<file path="config.mk">
export PLATFORM = asap7
export DESIGN_NAME = instr_fetch_flat
export DESIGN_NICKNAME = d
export VERILOG_FILES = /design/src/rtl/instr_fetch_if.sv /design/src/rtl/instr_fetch.sv /design/src/flat_wrapper.sv
export SDC_FILE = /design/constraint.sdc
export NUM_CORES = 1
export LEC_CHECK = 0
export BUFFER_PORTS_ARGS = -buffer_cell BUFx2_ASAP7_75t_R
export CAP_MARGIN = 20
export CORE_MARGIN = 2
export CORE_UTILIZATION = 53
export CORNER = TC
export DETAILED_ROUTE_END_ITERATION = 8
export GPL_ROUTABILITY_DRIVEN = 0
export PLACE_DENSITY = 0.8
export SLEW_MARGIN = 0
export SYNTH_ARGS = -nofsm -noshare
export SYNTH_HDL_FRONTEND = slang
export SYNTH_SLANG_ARGS = --single-unit
</file>
<file path="constraint.sdc">
# times in ps, capacitances in fF
create_clock -name clk -period 260 [get_ports clk]
set_input_delay 39 -clock clk [delete_from_list [all_inputs] [get_ports clk]]
set_output_delay 39 -clock clk [all_outputs]
set_load 5 [all_outputs]
</file>
<file path="src/rtl/instr_fetch_if.sv">
// Shared width package and the fetch-stage bus interface.
//
// project_pkg : defines `word`, the 8-bit datapath width used by the stage.
// instr_fetch_if : groups the instruction-ROM port and the decode handshake.
//   imem_addr   fetch -> ROM     registered read address
//   imem_rdata  ROM   -> fetch   byte at the current imem_addr
//   stall       decode -> fetch  decode not ready; presented instruction held
//   pc_src      decode -> fetch  branch taken, used only when a JEQ is consumed
//   instr       fetch -> decode  opcode byte {opcode[7:4], rs[3:2], rt[1:0]}
//   imm         fetch -> decode  immediate byte, 0x00 for single-byte opcodes
//   instr_pc    fetch -> decode  address of the opcode byte
//   instr_valid fetch -> decode  instr/imm/instr_pc are valid
//
// Handshake: fetch raises instr_valid with instr/imm/instr_pc stable; the
// instruction is consumed on a rising clk edge where instr_valid=1 and stall=0.
// While stall=1 nothing moves and pc_src is ignored. instr_valid drops in the
// cycle after a consume.
// master = fetch stage, slave = ROM/decode side.

package project_pkg;
    typedef logic [7:0] word;
endpackage

interface instr_fetch_if;
    import project_pkg::*;

    word  imem_addr;
    word  imem_rdata;
    logic stall;
    logic pc_src;
    word  instr;
    word  imm;
    word  instr_pc;
    logic instr_valid;

    modport master (
        output imem_addr,
        input  imem_rdata,
        input  stall,
        input  pc_src,
        output instr,
        output imm,
        output instr_pc,
        output instr_valid
    );

    modport slave (
        input  imem_addr,
        output imem_rdata,
        output stall,
        output pc_src,
        input  instr,
        input  imm,
        input  instr_pc,
        input  instr_valid
    );
endinterface

</file>
<file path="src/rtl/instr_fetch.sv">
// Instruction fetch stage feeding the decoder.
//
// Reads bytes from an instruction ROM addressed by the registered imem_addr
// (imem_rdata is the byte at the address register's current value), joins
// ADDI/JEQ opcodes with their immediate byte, and presents one instruction at
// a time on the decode handshake. A consumed JEQ with pc_src=1 redirects the
// fetch to the absolute address held in its immediate.
//
// Ports:
//   clk        system clock, all state on the rising edge
//   rst        synchronous active-high reset
//   bus        instr_fetch_if.master (ROM port + decode handshake)
//   fsm_state  current FSM state for observation (0 BOOT, 1 OP, 2 IMM, 3 ISSUE)

module instr_fetch
    import project_pkg::*;
(
    input  logic                clk,
    input  logic                rst,
    instr_fetch_if.master       bus,
    output logic [1:0]          fsm_state
);

    typedef enum logic [1:0] {
        BOOT  = 2'd0,
        OP    = 2'd1,
        IMM   = 2'd2,
        ISSUE = 2'd3
    } state_t;

    localparam logic [3:0] OPC_ADDI = 4'h2;
    localparam logic [3:0] OPC_JEQ  = 4'hC;

    state_t state, state_n;
    word    pc, pc_n;            // address of the next byte to request
    word    addr_q, addr_n;      // drives imem_addr
    word    op_q, op_n;          // opcode held while its immediate is fetched
    word    op_pc_q, op_pc_n;    // address of that held opcode
    word    instr_q, instr_n;
    word    imm_q, imm_n;
    word    ipc_q, ipc_n;

    function automatic logic is_two_byte(input word op);
        return (op[7:4] == OPC_ADDI) || (op[7:4] == OPC_JEQ);
    endfunction

    // State and datapath registers
    always_ff @(posedge clk) begin
        if (rst) begin
            state   <= BOOT;
            pc      <= 8'h00;
            addr_q  <= 8'h00;
            op_q    <= 8'h00;
            op_pc_q <= 8'h00;
            instr_q <= 8'h00;
            imm_q   <= 8'h00;
            ipc_q   <= 8'h00;
        end else begin
            state   <= state_n;
            pc      <= pc_n;
            addr_q  <= addr_n;
            op_q    <= op_n;
            op_pc_q <= op_pc_n;
            instr_q <= instr_n;
            imm_q   <= imm_n;
            ipc_q   <= ipc_n;
        end
    end

    // Next-state and next-datapath logic
    always_comb begin
        state_n = state;
        pc_n    = pc;
        addr_n  = addr_q;
        op_n    = op_q;
        op_pc_n = op_pc_q;
        instr_n = instr_q;
        imm_n   = imm_q;
        ipc_n   = ipc_q;

        case (state)
            BOOT: begin
                addr_n  = 8'h00;
                pc_n    = 8'h01;
                state_n = OP;
            end
            OP: begin
                // imem_rdata holds the opcode byte at pc-1 here
                if (is_two_byte(bus.imem_rdata)) begin
                    op_n    = bus.imem_rdata;
                    op_pc_n = pc - 8'h01;
                    addr_n  = pc;            // wraps naturally: opcode at 0xFF reads 0x00
                    pc_n    = pc + 8'h01;
                    state_n = IMM;
                end else begin
                    instr_n = bus.imem_rdata;
                    imm_n   = 8'h00;
                    ipc_n   = pc - 8'h01;
                    state_n = ISSUE;
                end
            end
            IMM: begin
                instr_n = op_q;
                imm_n   = bus.imem_rdata;
                ipc_n   = op_pc_q;
                state_n = ISSUE;
            end
            ISSUE: begin
                if (!bus.stall) begin
                    // Redirect keeps the same OP-next-cycle timing as a sequential fetch
                    if ((instr_q[7:4] == OPC_JEQ) && bus.pc_src) begin
                        addr_n = imm_q;
                        pc_n   = imm_q + 8'h01;
                    end else begin
                        addr_n = pc;
                        pc_n   = pc + 8'h01;
                    end
                    state_n = OP;
                end
            end
            default: state_n = BOOT;
        endcase
    end

    // Outputs: all taken from registers, so stall/pc_src never reach them combinationally
    always_comb begin
        bus.imem_addr   = addr_q;
        bus.instr       = instr_q;
        bus.imm         = imm_q;
        bus.instr_pc    = ipc_q;
        bus.instr_valid = (state == ISSUE);
        fsm_state       = state;
    end

endmodule
</file>
<file path="src/flat_wrapper.sv">
// flat-port wrapper written by rule: the top's interface ports become plain ports
module instr_fetch_flat import project_pkg::*;
  (clk, rst, fsm_state, bus_imem_addr, bus_imem_rdata, bus_stall, bus_pc_src, bus_instr, bus_imm, bus_instr_pc, bus_instr_valid);
  instr_fetch_if bus_i ();
  input  logic clk;
  input  logic rst;
  output logic [1:0] fsm_state;
  output wire logic [$bits(bus_i.imem_addr)-1:0] bus_imem_addr;
  input wire logic [$bits(bus_i.imem_rdata)-1:0] bus_imem_rdata;
  input wire logic [$bits(bus_i.stall)-1:0] bus_stall;
  input wire logic [$bits(bus_i.pc_src)-1:0] bus_pc_src;
  output wire logic [$bits(bus_i.instr)-1:0] bus_instr;
  output wire logic [$bits(bus_i.imm)-1:0] bus_imm;
  output wire logic [$bits(bus_i.instr_pc)-1:0] bus_instr_pc;
  output wire logic [$bits(bus_i.instr_valid)-1:0] bus_instr_valid;
  assign bus_imem_addr = bus_i.imem_addr;
  assign bus_i.imem_rdata = bus_imem_rdata;
  assign bus_i.stall = bus_stall;
  assign bus_i.pc_src = bus_pc_src;
  assign bus_instr = bus_i.instr;
  assign bus_imm = bus_i.imm;
  assign bus_instr_pc = bus_i.instr_pc;
  assign bus_instr_valid = bus_i.instr_valid;
  instr_fetch u_core (.clk(clk), .rst(rst), .bus(bus_i), .fsm_state(fsm_state));
endmodule
</file>
Word level (Yosys, flattened, before mapping):

Cells that the tools add are included.

* output and inout port bits: 35
* word-level logic and storage cells: 45
* input bits: 12
* bits in registers: 58

* add/subtract/negate cells: 3
* equality and inequality tests: 9
* reduce and logical (&&, ||, !) cells: 8
* multiplexer cells: 17

Operator list (count)
* two-way mux 8 bit: 9
* case mux 8 bit (2 select lines): 3
* case mux 8 bit (3 select lines): 2
* adder 8 x 1 -> 8 bit (second input constant): 2
* equality test 4 bit (second input constant): 2
* case mux 2 bit (4 select lines): 1
* subtractor 8 x 1 -> 8 bit (second input constant): 1
* equality test 2 bit (second input constant): 2
* equality test 4 x 2 -> 1 bit (second input constant): 1
* != test 2 bit (second input constant): 2
* AND reduction 2 bit: 2
* AND reduction 3 bit: 1
* nonzero test 3 bit: 1
* equality test 2 x 1 -> 1 bit (second input constant): 1
* logical NOT 2 bit: 1
* two-way mux 2 bit: 1
* != test 2 x 1 -> 1 bit (second input constant): 1
* nonzero test 2 bit: 1
* logical AND 1 bit: 1
* logical OR 1 bit: 1
* two-way mux 1 bit: 1

Longest topological paths before layout:

Gate-level depths: netlist (run 1).

* word-level depth: 5
* depth in mapped cells: 8
* mapped depth without buffers: 5

Least setup slack after synthesis (run 1):

OpenSTA, ideal clock, no wires.

* kind: reg2reg
* from: register u_core.pc[1]
* to: register u_core.ipc_q[5] (netlist: u_core.bus.instr_pc[5])
* slack: -13.9 ps
* path buffers: 1
* setup time: 20.4 ps
* data required time: 239.6 ps
* period minus slack after synthesis: 273.9 ps
* data arrival time: 253.5 ps
* stages on the path, launching flop included: 7
* cells stage by stage: DFFHQNx1 -> BUFx2 -> AND5x1 -> XNOR2x2 -> OR4x1 -> OA211x2 -> AOI211x1

* word-level cells in the longest chain between the ends: 3

Ends and longest elaborated chain
* start: declaration: RTL line instr_fetch.sv:35 `word pc, pc_n;`
* start signal: assignment: RTL line instr_fetch.sv:60 `pc <= pc_n;`
* subtractor 8 x 1 -> 8 bit: RTL line instr_fetch.sv:98 `ipc_n = pc - 8'h01;`
* two-way mux 8 bit: RTL line instr_fetch.sv:89 `if (is_two_byte(bus.imem_rdata)) begin`
* case mux 8 bit (2 select lines): RTL line instr_fetch.sv:81 `case (state)`
* end signal: assignment: RTL line instr_fetch.sv:66 `ipc_q <= ipc_n;`
* end: declaration: RTL line instr_fetch.sv:41 `word ipc_q, ipc_n;`

Every way passes these cells. The select of a mux whose other input is x is not followed.
A chain may end at the register's enable or synchronous reset.

Worst setup path in the final report (run 1):

* from: register u_core.instr_q[7] (netlist: u_core.bus.instr[7])
* to: register u_core.pc[5]

* word-level cells in the longest chain between the ends: 5

Ends and longest elaborated chain
* start: declaration: RTL line instr_fetch.sv:39 `word instr_q, instr_n;`
* start signal: assignment: RTL line instr_fetch.sv:64 `instr_q <= instr_n;`
* equality test 4 bit: RTL line instr_fetch.sv:111 `if ((instr_q[7:4] == OPC_JEQ) && bus.pc_src) begin`
* logical AND 1 bit: RTL line instr_fetch.sv:111
* two-way mux 8 bit: RTL line instr_fetch.sv:111
* two-way mux 8 bit: RTL line instr_fetch.sv:109 `if (!bus.stall) begin`
* case mux 8 bit (3 select lines): RTL line instr_fetch.sv:81

Every way passes these cells. The select of a mux whose other input is x is not followed.

==> metrics, run 1 <==
status=complete, but fails checks; failing checks=setup timing; CORE AREA=85.76 sq um; first-pass GRT wire length=1614 um; post-route DRC violation count=0; most used flip-flop cell after synthesis=DFFHQNx1; Die ar.=180.3 sq um; CTS H-tree lvls=3; asr flop ratio synth=0%; Synth Cell Area=47.12 sq um; largest cells by area after synthesis=DFFHQNx1, OA211x2, NAND2x1; I/O pins=47; Mapped Cells=375; n_diodes=0; CTS tree=done; Worst-Skew Late Latency=64 ps; Starting Density=54.95%; global route total overflow=0; Design Area, Final=58.09 sq um; Iter 0 DRT Violations=148; clk buf depth=2; share of layout cells above drive strength 1=45.73%; final setup fails=2; Nets=475; vias in the first global route=3365; Slew Viols, Final=0; post-synth top area share=35.89%; post-synthesis sequential area ratio=35.89%; period utilisation layout=100.7%; Mean Syn Cell Area=0.1257 sq um; routed length per instance=1.916 um; TNS Setup=-3.137 ps; final clock skew=6.318 ps; area grow syn2layout=23.27%; Clock Pin Slew Worst Setup and Hold Paths=35 ps; peak supply drop=3.568 mV; CP Capture Type=flop; Routed Antenna Nets=0; Clock Sinks=58; M3 routed WL=506 um; f_max=3818 MHz; Slew headroom=69.72%; vias per cell=6.896; CP Class=reg -> reg; Vias=3696; final WL=1027 um; DRT Pass-1 Iters=4; RSZ-0062 raised after global routing=yes; hpwl dp=759.9 um; final hold viol count=0; CTS buffer count=9; syn nets=387; worst slew pin tran=96.91 ps; most frequent cell after synthesis=DFFHQNx1; Hold Slack=5.494 ps; M4 WL post-DR=109 um; Worst setup SP type=flop; clock root buffer=BUFx2; Die W=13.43 um; Rows=34; area of placed instances=54.40 sq um; fin worst setup slack=-1.895 ps; Total GRT Usage=6.749%; max-cap check violation count=0; Power per Cell Area=12540 nW/um^2; commonest cells in the netlist=DFFHQNx1, NAND2x1, INVx1, OA211x2, BUFx2; Worst Path Required=310 ps; Hold Crit Class=in -> reg; synth unique cells=29; largest area contributor in the netlist=DFFHQNx1; leakage=54.23 nW; min Tclk post-route=261.9 ps; synthesized flop and latch total=58; critical-path maximum fanout=6; die height=13.43 um; Synthesis Warnings=1; Worst EP arrival=312 ps; dpl ws=1.992 ps; IO Port Bufs=46; Core Util, Final=67.73%; M2 WL=376 um; pin count of the biggest net entering global routing=46
critical path, stage by stage (launching register included):
cell and delay, ps:
DFFHQNx1 76, INVx1 22, AND5x1 58, AO21x1 28
AND4x1 35, OA31x2 27
what timing repair did:
action	4_1_cts	5_1_grt
cloned	0	1
pin swaps	3	6
endpoints found under the hold margin	0	1
resized for setup	3	13
setup buffers	5	9
hold buffers	0	1
endpoints found under the setup margin	4	23
cell type report:
type                    instances  area (sq um)
multi-input cells             240         26.04
inverters                      49         2.172
well taps                      68         1.983
clock buffers                  11         1.298
fillers                       425         27.67
flip-flops and latches         58         16.91
clock inverters                 5        0.3937
repair buffers                105         9.287
power by group:
group	switching [mW]	internal (mW)	total [mW]
combinational	0.114	0.104	0.218
clock	0.106	0.0972	0.203
sequential	0.0155	0.291	0.307
cell usage in the layout (no fill, tap or decap), types with 4 or more instances in the layout:
master / synthesis / routed
OAI21x1: 8 / 8
AO32x1: 9 / 9
INVx3: 0 / 4
NOR2x1: 14 / 13
BUFx6f: 3 / 12
OA31x2: 4 / 4
AOI21x1: 5 / 5
DFFHQNx1: 58 / 58
AND2x2: 17 / 17
NAND2x1: 53 / 52
INVx1: 47 / 47
BUFx2: 23 / 54
OA21x2: 6 / 6
OR3x1: 6 / 6
AO21x1: 19 / 19
XNOR2x2: 10 / 10
OA211x2: 44 / 44
OR4x1: 7 / 7
AND3x1: 12 / 12
BUFx3: 2 / 46
AND4x1: 4 / 4
AOI211x1: 5 / 5
path summary, 6_finish.rpt:
kind | startpoint | end | cells past startpoint | slack, ps
hold reg to reg | u_core.op_pc_q[1]$_SDFFE_PP0P_ | u_core.bus.instr_pc[1]$_SDFFE_PP0P_ | 1 | 55
setup reg to reg | u_core.bus.instr[7]$_SDFFE_PP0P_ | u_core.pc[5]$_SDFFE_PP0P_ | 5 | -2
hold / removal | bus_imem_rdata[2] | u_core.op_q[2]$_SDFFE_PP0P_ | 2 | 5
setup / recovery | u_core.bus.instr[7]$_SDFFE_PP0P_ | u_core.pc[5]$_SDFFE_PP0P_ | 5 | -2
metrics by stage:
| stage | cells | power [mW] |
|---|---|---|
| 2_1_floorplan | 375 | 0.4733 |
| 3_3_place_gp | 504 | 0.5213 |
| 3_5_place_dp | 504 | 0.5231 |
| 4_1_cts | 525 | 0.7192 |
| 5_1_grt | 536 | 0.7497 |
| 6_report | 536 | 0.7281 |
flip-flops by register name, summed over array words and instances (netlist names):
signal,cells
u_core.bus.imem_addr,8
u_core.bus.imm,8
u_core.bus.instr,8
u_core.bus.instr_pc,8
u_core.op_pc_q,8
u_core.op_q,8
u_core.pc,8
u_core.fsm_state,2
logic make-up after synthesis:
family	share of synthesized area, %
xor gates and xnor gates	4.425
DFF	35.89
AOI/OAI and AO/OA	26.49
buffers and inverters	9.468
and+or+nand+nor	23.73
per-layer routing:
metal | part of all wire, % | track usage [%]
M4 | 11 | 2.941
M6 | 0 | 0
M7 | 0 | 0
M5 | 3.4 | 2.000
M2 | 37 | 14.23
M3 | 49 | 13.62
(Power assumes the default switching activity.)
==> run 2: changes to the inputs <==
TNS_END_PERCENT = 1   (was not set)
==> run 2 against run 1 <==
The flow still finishes with violations (setup timing); flip-flop and latch count is the same; worst setup slack lost 13 ps; critical path type unchanged; final cell count down 1.9%; sequential share of layout area rose by 0.33 points; global-route usage rose by 0.14 points; critical path depth did not move; combinational power is 2% lower; largest power group unchanged; critical endpoint is now u_core.pc[0]$_SDFFE_PP0P_; via count is 1.7% lower; die area unchanged.
==> metrics, run 2 (synthesis results as in run 1) <==
commonest cells after routing, fill and taps aside=DFFHQNx1, BUFx2, NAND2x1 (unchanged); first-pass GRT wire length=1631 um (was 1614 um); area occupied by multi-input gates=26.30 sq um (was 26.04 sq um); die height=13.43 um (unchanged); DRT Pass-1 Iters=3 (was 4); critical-path maximum fanout=5 (was 6); M3 routed WL=510 um (was 506 um); Crit-path slowest cell=DFFHQNx2 (was DFFHQNx1); Slew headroom=76.23% (was 69.72%); Register-to-Register Path Depth=5 (unchanged); I/O pins=47 (unchanged); max-cap check violation count=0 (unchanged); Hold Path Cell Cnt=2 (unchanged); Routed Antenna Nets=0 (unchanged); r2r startpoint=u_core.fsm_state[1]$_SDFFE_PP0P_ (was u_core.bus.instr[7]$_SDFFE_PP0P_); peak supply drop=5.073 mV (was 3.568 mV); Worst path top cell family by delay=simple AND/OR/NAND/NOR gates (unchanged); FF+latch area=16.93 sq um (was 16.91 sq um); vias in the first global route=3456 (was 3365); Die W=13.43 um (unchanged); Nets=465 (was 475); area grow syn2layout=22.00% (was 23.27%); # placed instances=507 (was 504); clock root buffer=BUFx2 (unchanged); Worst EP arrival=331 ps (was 312 ps); power share of the combinational group=29.8% (was 30.0%); status=complete, but fails checks (unchanged); hpwl dp=777 um (was 759.9 um); worst slew pin tran=76.06 ps (was 96.91 ps); min Tclk post-route=274.7 ps (was 261.9 ps); Starting Density=54.95% (unchanged); Worst Path Required=317 ps (was 310 ps); failing checks=setup timing (unchanged); Die ar.=180.3 sq um (unchanged); Iter 0 DRT Violations=150 (was 148); FILL cells=428 (was 425); leakage=53.32 nW (was 54.23 nW); Power per Cell Area=12440 nW/um^2 (was 12540 nW/um^2); commonest non-fill, non-tap cell in the layout=DFFHQNx1 (unchanged); Core Util, Final=67.04% (was 67.73%); clock group share of total power=27.3% (was 27.9%); Worst path max stage delay=76 ps (about the same); clk buf depth=2 (unchanged); CTS tree=done (unchanged); Total GRT Usage=6.886% (was 6.749%); part of the power in registers=42.9% (was 42.1%); Clock Sinks=58 (unchanged); total power=0.7149 mW (was 0.7281 mW); final setup fails=8 (was 2); vias per cell=6.907 (was 6.896); Clock Pin Slew Worst Setup and Hold Paths=32 ps (was 35 ps); CP Capture Type=flop (unchanged); Worst setup SP type=flop (unchanged); reg2reg setup slack=-15 ps (was -2 ps); Crit path buffers/inverters=1 (unchanged); f_max=3640 MHz (was 3818 MHz); Non-Filler Instances=526 (was 536); global route total overflow=0 (unchanged); worst r2r dst=u_core.pc[0]$_SDFFE_PP0P_ (was u_core.pc[5]$_SDFFE_PP0P_); cts hold-fix bufs=0 (unchanged); period utilisation layout=105.7% (was 100.7%); final hold viol count=0 (unchanged); Hold Crit Class=in -> reg (unchanged); switching share of total power=32.17% (was 32.38%); Rows=34 (unchanged); CTS H-tree lvls=3 (unchanged); fin worst setup slack=-14.74 ps (was -1.895 ps); Hold EP=u_core.op_q[2]$_SDFFE_PP0P_ (unchanged); final WL=1028 um (was 1027 um); CP Class=reg -> reg (unchanged); routed length per instance=1.954 um (was 1.916 um); final clock skew=6.702 ps (was 6.318 ps); Hold Crit Start=bus_imem_rdata[2] (unchanged); pin count of the biggest net entering global routing=34 (was 46); Worst-Skew Late Latency=63 ps (was 64 ps); Vias=3633 (was 3696); RSZ-0062 raised after global routing=yes (unchanged); n_diodes=0 (unchanged); crit-path cells=BUFx3 > OR5x1 > AND2x2 > OR4x1 > OA211x2 (was INVx1 > AND5x1 > AO21x1 > AND4x1 > OA31x2); share of layout cells above drive strength 1=45.63% (was 45.73%); M4 WL post-DR=99 um (was 109 um); M2 WL=383 um (was 376 um); Hold Slack=7.308 ps (was 5.494 ps); Psw=0.2300 mW (was 0.2357 mW); internal power=0.4849 mW (was 0.4923 mW); post-route DRC violation count=0 (unchanged); CORE AREA=85.76 sq um (unchanged); CTS buffer count=9 (unchanged); IO Port Bufs=46 (unchanged); Slew Viols, Final=0 (unchanged)
## run 2: cell count changes in the layout (fill, tap and decap cells not counted), sizes merged
cell | previous run | this run
INV | 54 | 52
BUF | 116 | 108
## run 2: through the flow
step | TNS (ps) | setup slack (ps) | cell area, sq um
finish | -54.40 | -14.74 | 57.49
global route | -131.9 | -19.09 | 57.49
CTS | -60.85 | -15.20 | 56.93
detailed placement | -66.02 | -6.439 | 54.66
global placement | -3.818 | -0.9599 | 54.66
floorplan | -82.43 | -12.96 | 47.14
## run 2: worst max-delay path by stage
| stage | start | end | slack (ps) | cells after the start |
|---|---|---|---|---|
| after floorplan | u_core.pc[3]$_SDFFE_PP0P_ | u_core.pc[7]$_SDFFE_PP0P_ | -13 | 6 |
| after global routing | u_core.fsm_state[1]$_SDFFE_PP0P_ | fsm_state[1] | -19 | 3 |
| after detailed placement | u_core.fsm_state[1]$_SDFFE_PP0P_ | u_core.bus.instr_pc[3]$_SDFFE_PP0P_ | -6 | 6 |
| after CTS | u_core.fsm_state[1]$_SDFFE_PP0P_ | u_core.pc[0]$_SDFFE_PP0P_ | -15 | 5 |
| after global placement | u_core.fsm_state[1]$_SDFFE_PP0P_ | u_core.bus.instr_pc[4]$_SDFFE_PP0P_ | -1 | 6 |
| final | u_core.fsm_state[1]$_SDFFE_PP0P_ | u_core.pc[0]$_SDFFE_PP0P_ | -15 | 5 |
## run 2: area by class of cell
| type | count | share of cell area, % |
|---|---|---|
| inverters | 49 | 3.830 |
| multi-input cells | 240 | 45.75 |
| clock buffers | 13 | 2.435 |
| well taps | 68 | 3.449 |
| flip-flops and latches | 58 | 29.44 |
| repair buffers | 95 | 14.71 |
| clock inverters | 3 | 0.3804 |
## run 2: power by group through the flow
stage | clock, mW | combinational [mW] | sequential, mW
after floorplan | 0 | 0.156 | 0.316
after global placement | 0 | 0.202 | 0.318
after detailed placement | 0 | 0.204 | 0.318
after CTS | 0.197 | 0.209 | 0.307
after global routing | 0.206 | 0.222 | 0.308
final | 0.195 | 0.213 | 0.307
## run 2: per-layer routing
layer | vias to the layer above | GRT usage [%]
M1 | 1452 | -
M3 | 202 | 14.08
M6 | 0 | 0
M2 | 1935 | 15.01
M5 | 2 | 1.776
M4 | 42 | 2.480
M7 | - | 0
## run 2: timing repair
item | in CTS | in global routing
pin swaps | 6 | 2
gates cloned | 0 | 0
resized for setup | 11 | 9
setup buffers | 2 | 1
endpoints found under the setup margin | 16 | 26
==> run 3: changes to the inputs <==
CELL_PAD_IN_SITES_DETAIL_PLACEMENT = 2   (was not set)
CELL_PAD_IN_SITES_GLOBAL_PLACEMENT = 2   (was not set)
CORE_UTILIZATION = 34   (was 53)
==> run 3 against run 2 <==
The run still ends with setup timing unresolved; sequential share of layout area decreased by 0.13 points; register-to-register slack improved by 14 ps; clock skew decreased by 2.5 ps; critical endpoint is now fsm_state[1]; largest cell class unchanged; largest power group unchanged.
==> metrics, run 3 (synthesis results as in run 1) <==
crit-path cells=INVx2 > BUFx3 > BUFx2 (was BUFx3 > OR5x1 > AND2x2 > OR4x1 > OA211x2); Crit-path slowest cell=DFFHQNx2 (unchanged); commonest non-fill, non-tap cell in the layout=DFFHQNx1 (unchanged); RSZ-0062 raised after global routing=yes (unchanged); commonest cells after routing, fill and taps aside=DFFHQNx1, NAND2x1, INVx1 (was DFFHQNx1, BUFx2, NAND2x1); FF+latch area=16.93 sq um (unchanged); Worst setup SP type=flop (unchanged); area occupied by multi-input gates=26.16 sq um (was 26.30 sq um); clk buf depth=2 (unchanged); FILL cells=863 (was 428); Die W=15.77 um (was 13.43 um); Worst EP arrival=222 ps (was 331 ps); final setup fails=2 (was 8); CORE AREA=136.0 sq um (was 85.76 sq um); Core Util, Final=42.44% (was 67.04%); first-pass GRT wire length=1891 um (was 1631 um); Crit path buffers/inverters=3 (was 1); final clock skew=4.212 ps (was 6.702 ps); Starting Density=34.64% (was 54.95%); global route total overflow=0 (unchanged); area of placed instances=54.78 sq um (was 54.66 sq um); vias in the first global route=3583 (was 3456); die height=15.77 um (was 13.43 um); total power=0.7693 mW (was 0.7149 mW); max-cap check violation count=0 (unchanged); failing checks=setup timing (unchanged); I/O pins=47 (unchanged); Clock Pin Slew Worst Setup and Hold Paths=21 ps (was 32 ps); hpwl dp=948.1 um (was 777 um); leakage=52.90 nW (was 53.32 nW); clock root buffer=BUFx4 (was BUFx2); peak supply drop=3.846 mV (was 5.073 mV); f_max=3832 MHz (was 3640 MHz); post-route DRC violation count=0 (unchanged); final hold viol count=0 (unchanged); min Tclk post-route=260.9 ps (was 274.7 ps); Routed Antenna Nets=0 (unchanged); Clock Sinks=58 (unchanged); CTS buffer count=9 (unchanged); area grow syn2layout=22.52% (was 22.00%); period utilisation layout=100.4% (was 105.7%); IO Port Bufs=46 (unchanged); Slew headroom=71.30% (was 76.23%); Worst path top cell family by delay=buffers and inverters (was simple AND/OR/NAND/NOR gates); Power per Cell Area=13320 nW/um^2 (was 12440 nW/um^2); fin worst setup slack=-0.9426 ps (was -14.74 ps); CP Class=reg -> out (was reg -> reg); Total GRT Usage=6.047% (was 6.886%); routed length per instance=2.335 um (was 1.954 um); Vias=3731 (was 3633); Slew Viols, Final=0 (unchanged); status=complete, but fails checks (unchanged); Hold Crit Class=in -> reg (unchanged); pin count of the biggest net entering global routing=46 (was 34); Worst Path Required=221 ps (was 317 ps); Rows=43 (was 34); cts hold-fix bufs=0 (unchanged); Die ar.=248.8 sq um (was 180.3 sq um); Nets=461 (was 465); critical-path maximum fanout=9 (was 5); CP Capture Type=output port (was flop); Worst-Skew Late Latency=63 ps (about the same); Worst path max stage delay=68 ps (was 76 ps); n_diodes=0 (unchanged); CTS tree=done (unchanged); DRT Pass-1 Iters=2 (was 3); Iter 0 DRT Violations=66 (was 150); final WL=1261 um (was 1028 um); Design Area, Final=57.74 sq um (was 57.49 sq um); share of layout cells above drive strength 1=44.27% (was 45.63%); worst slew pin tran=91.83 ps (was 76.06 ps); vias per cell=6.909 (was 6.907); CTS H-tree lvls=3 (unchanged); dpl ws=-1.305 ps (was -6.439 ps)
[run 3: cell count changes in the layout (fill, tap and decap cells not counted), sizes merged]
| cell | previous run | this run |
|---|---|---|
| BUF | 108 | 105 |
| INV | 52 | 51 |
[run 3: path summary, 6_finish.rpt]
path	to	depth (start not counted)	slack, ps	from
setup / recovery	fsm_state[1]	3	-0.9	u_core.fsm_state[1]$_SDFFE_PP0P_
setup reg to reg	u_core.pc[0]$_SDFFE_PP0P_	5	-0.6	u_core.fsm_state[1]$_SDFFE_PP0P_
hold / removal	u_core.pc[6]$_SDFFE_PP0P_	3	12	bus_stall
hold reg to reg	u_core.op_q[4]$_SDFFE_PP0P_	1	57	u_core.op_q[4]$_SDFFE_PP0P_
[run 3: power by group]
group | switching, mW | total (mW) | internal (mW)
combinational | 0.114 | 0.211 | 0.0963
clock | 0.104 | 0.250 | 0.146
sequential | 0.0164 | 0.309 | 0.292
[run 3: per-layer routing]
metal	wire, um	vias up	global-route usage, %
M1	-	1444	-
M2	508	2076	13.26
M3	612	167	12.13
M4	88	44	1.841
M5	51	0	2.148
M6	0	0	0
M7	0	-	0
[run 3: metrics by stage]
step / hold slack, ps / instances / setup TNS, ps
after global placement: 56.65 / 521 / 0
after global routing: 9.071 / 540 / -37.32
final: 11.89 / 540 / -1.507
after CTS: 9.812 / 539 / -0.6970
after detailed placement: 56.67 / 521 / -3.666
after floorplan: 48.23 / 375 / -82.43
[run 3: cell type report]
class,instances,area share (%)
clock inverters,2,0.2525
repair buffers,91,13.64
well taps,86,4.343
multi-input cells,240,45.30
inverters,49,3.763
clock buffers,14,3.384
flip-flops and latches,58,29.32
[run 3: tightest hold or removal path: stages]
cell,delay [ps]
BUFx2,20
OAI21x1,14
AOI221x1,13
[run 3: timing repair]
action | 4_1_cts | 5_1_grt
endpoints found under the hold margin | 0 | 0
setup buffers | 2 | 1
gates resized for setup | 5 | 4
pin swaps | 1 | 1
endpoints found under the setup margin | 6 | 23
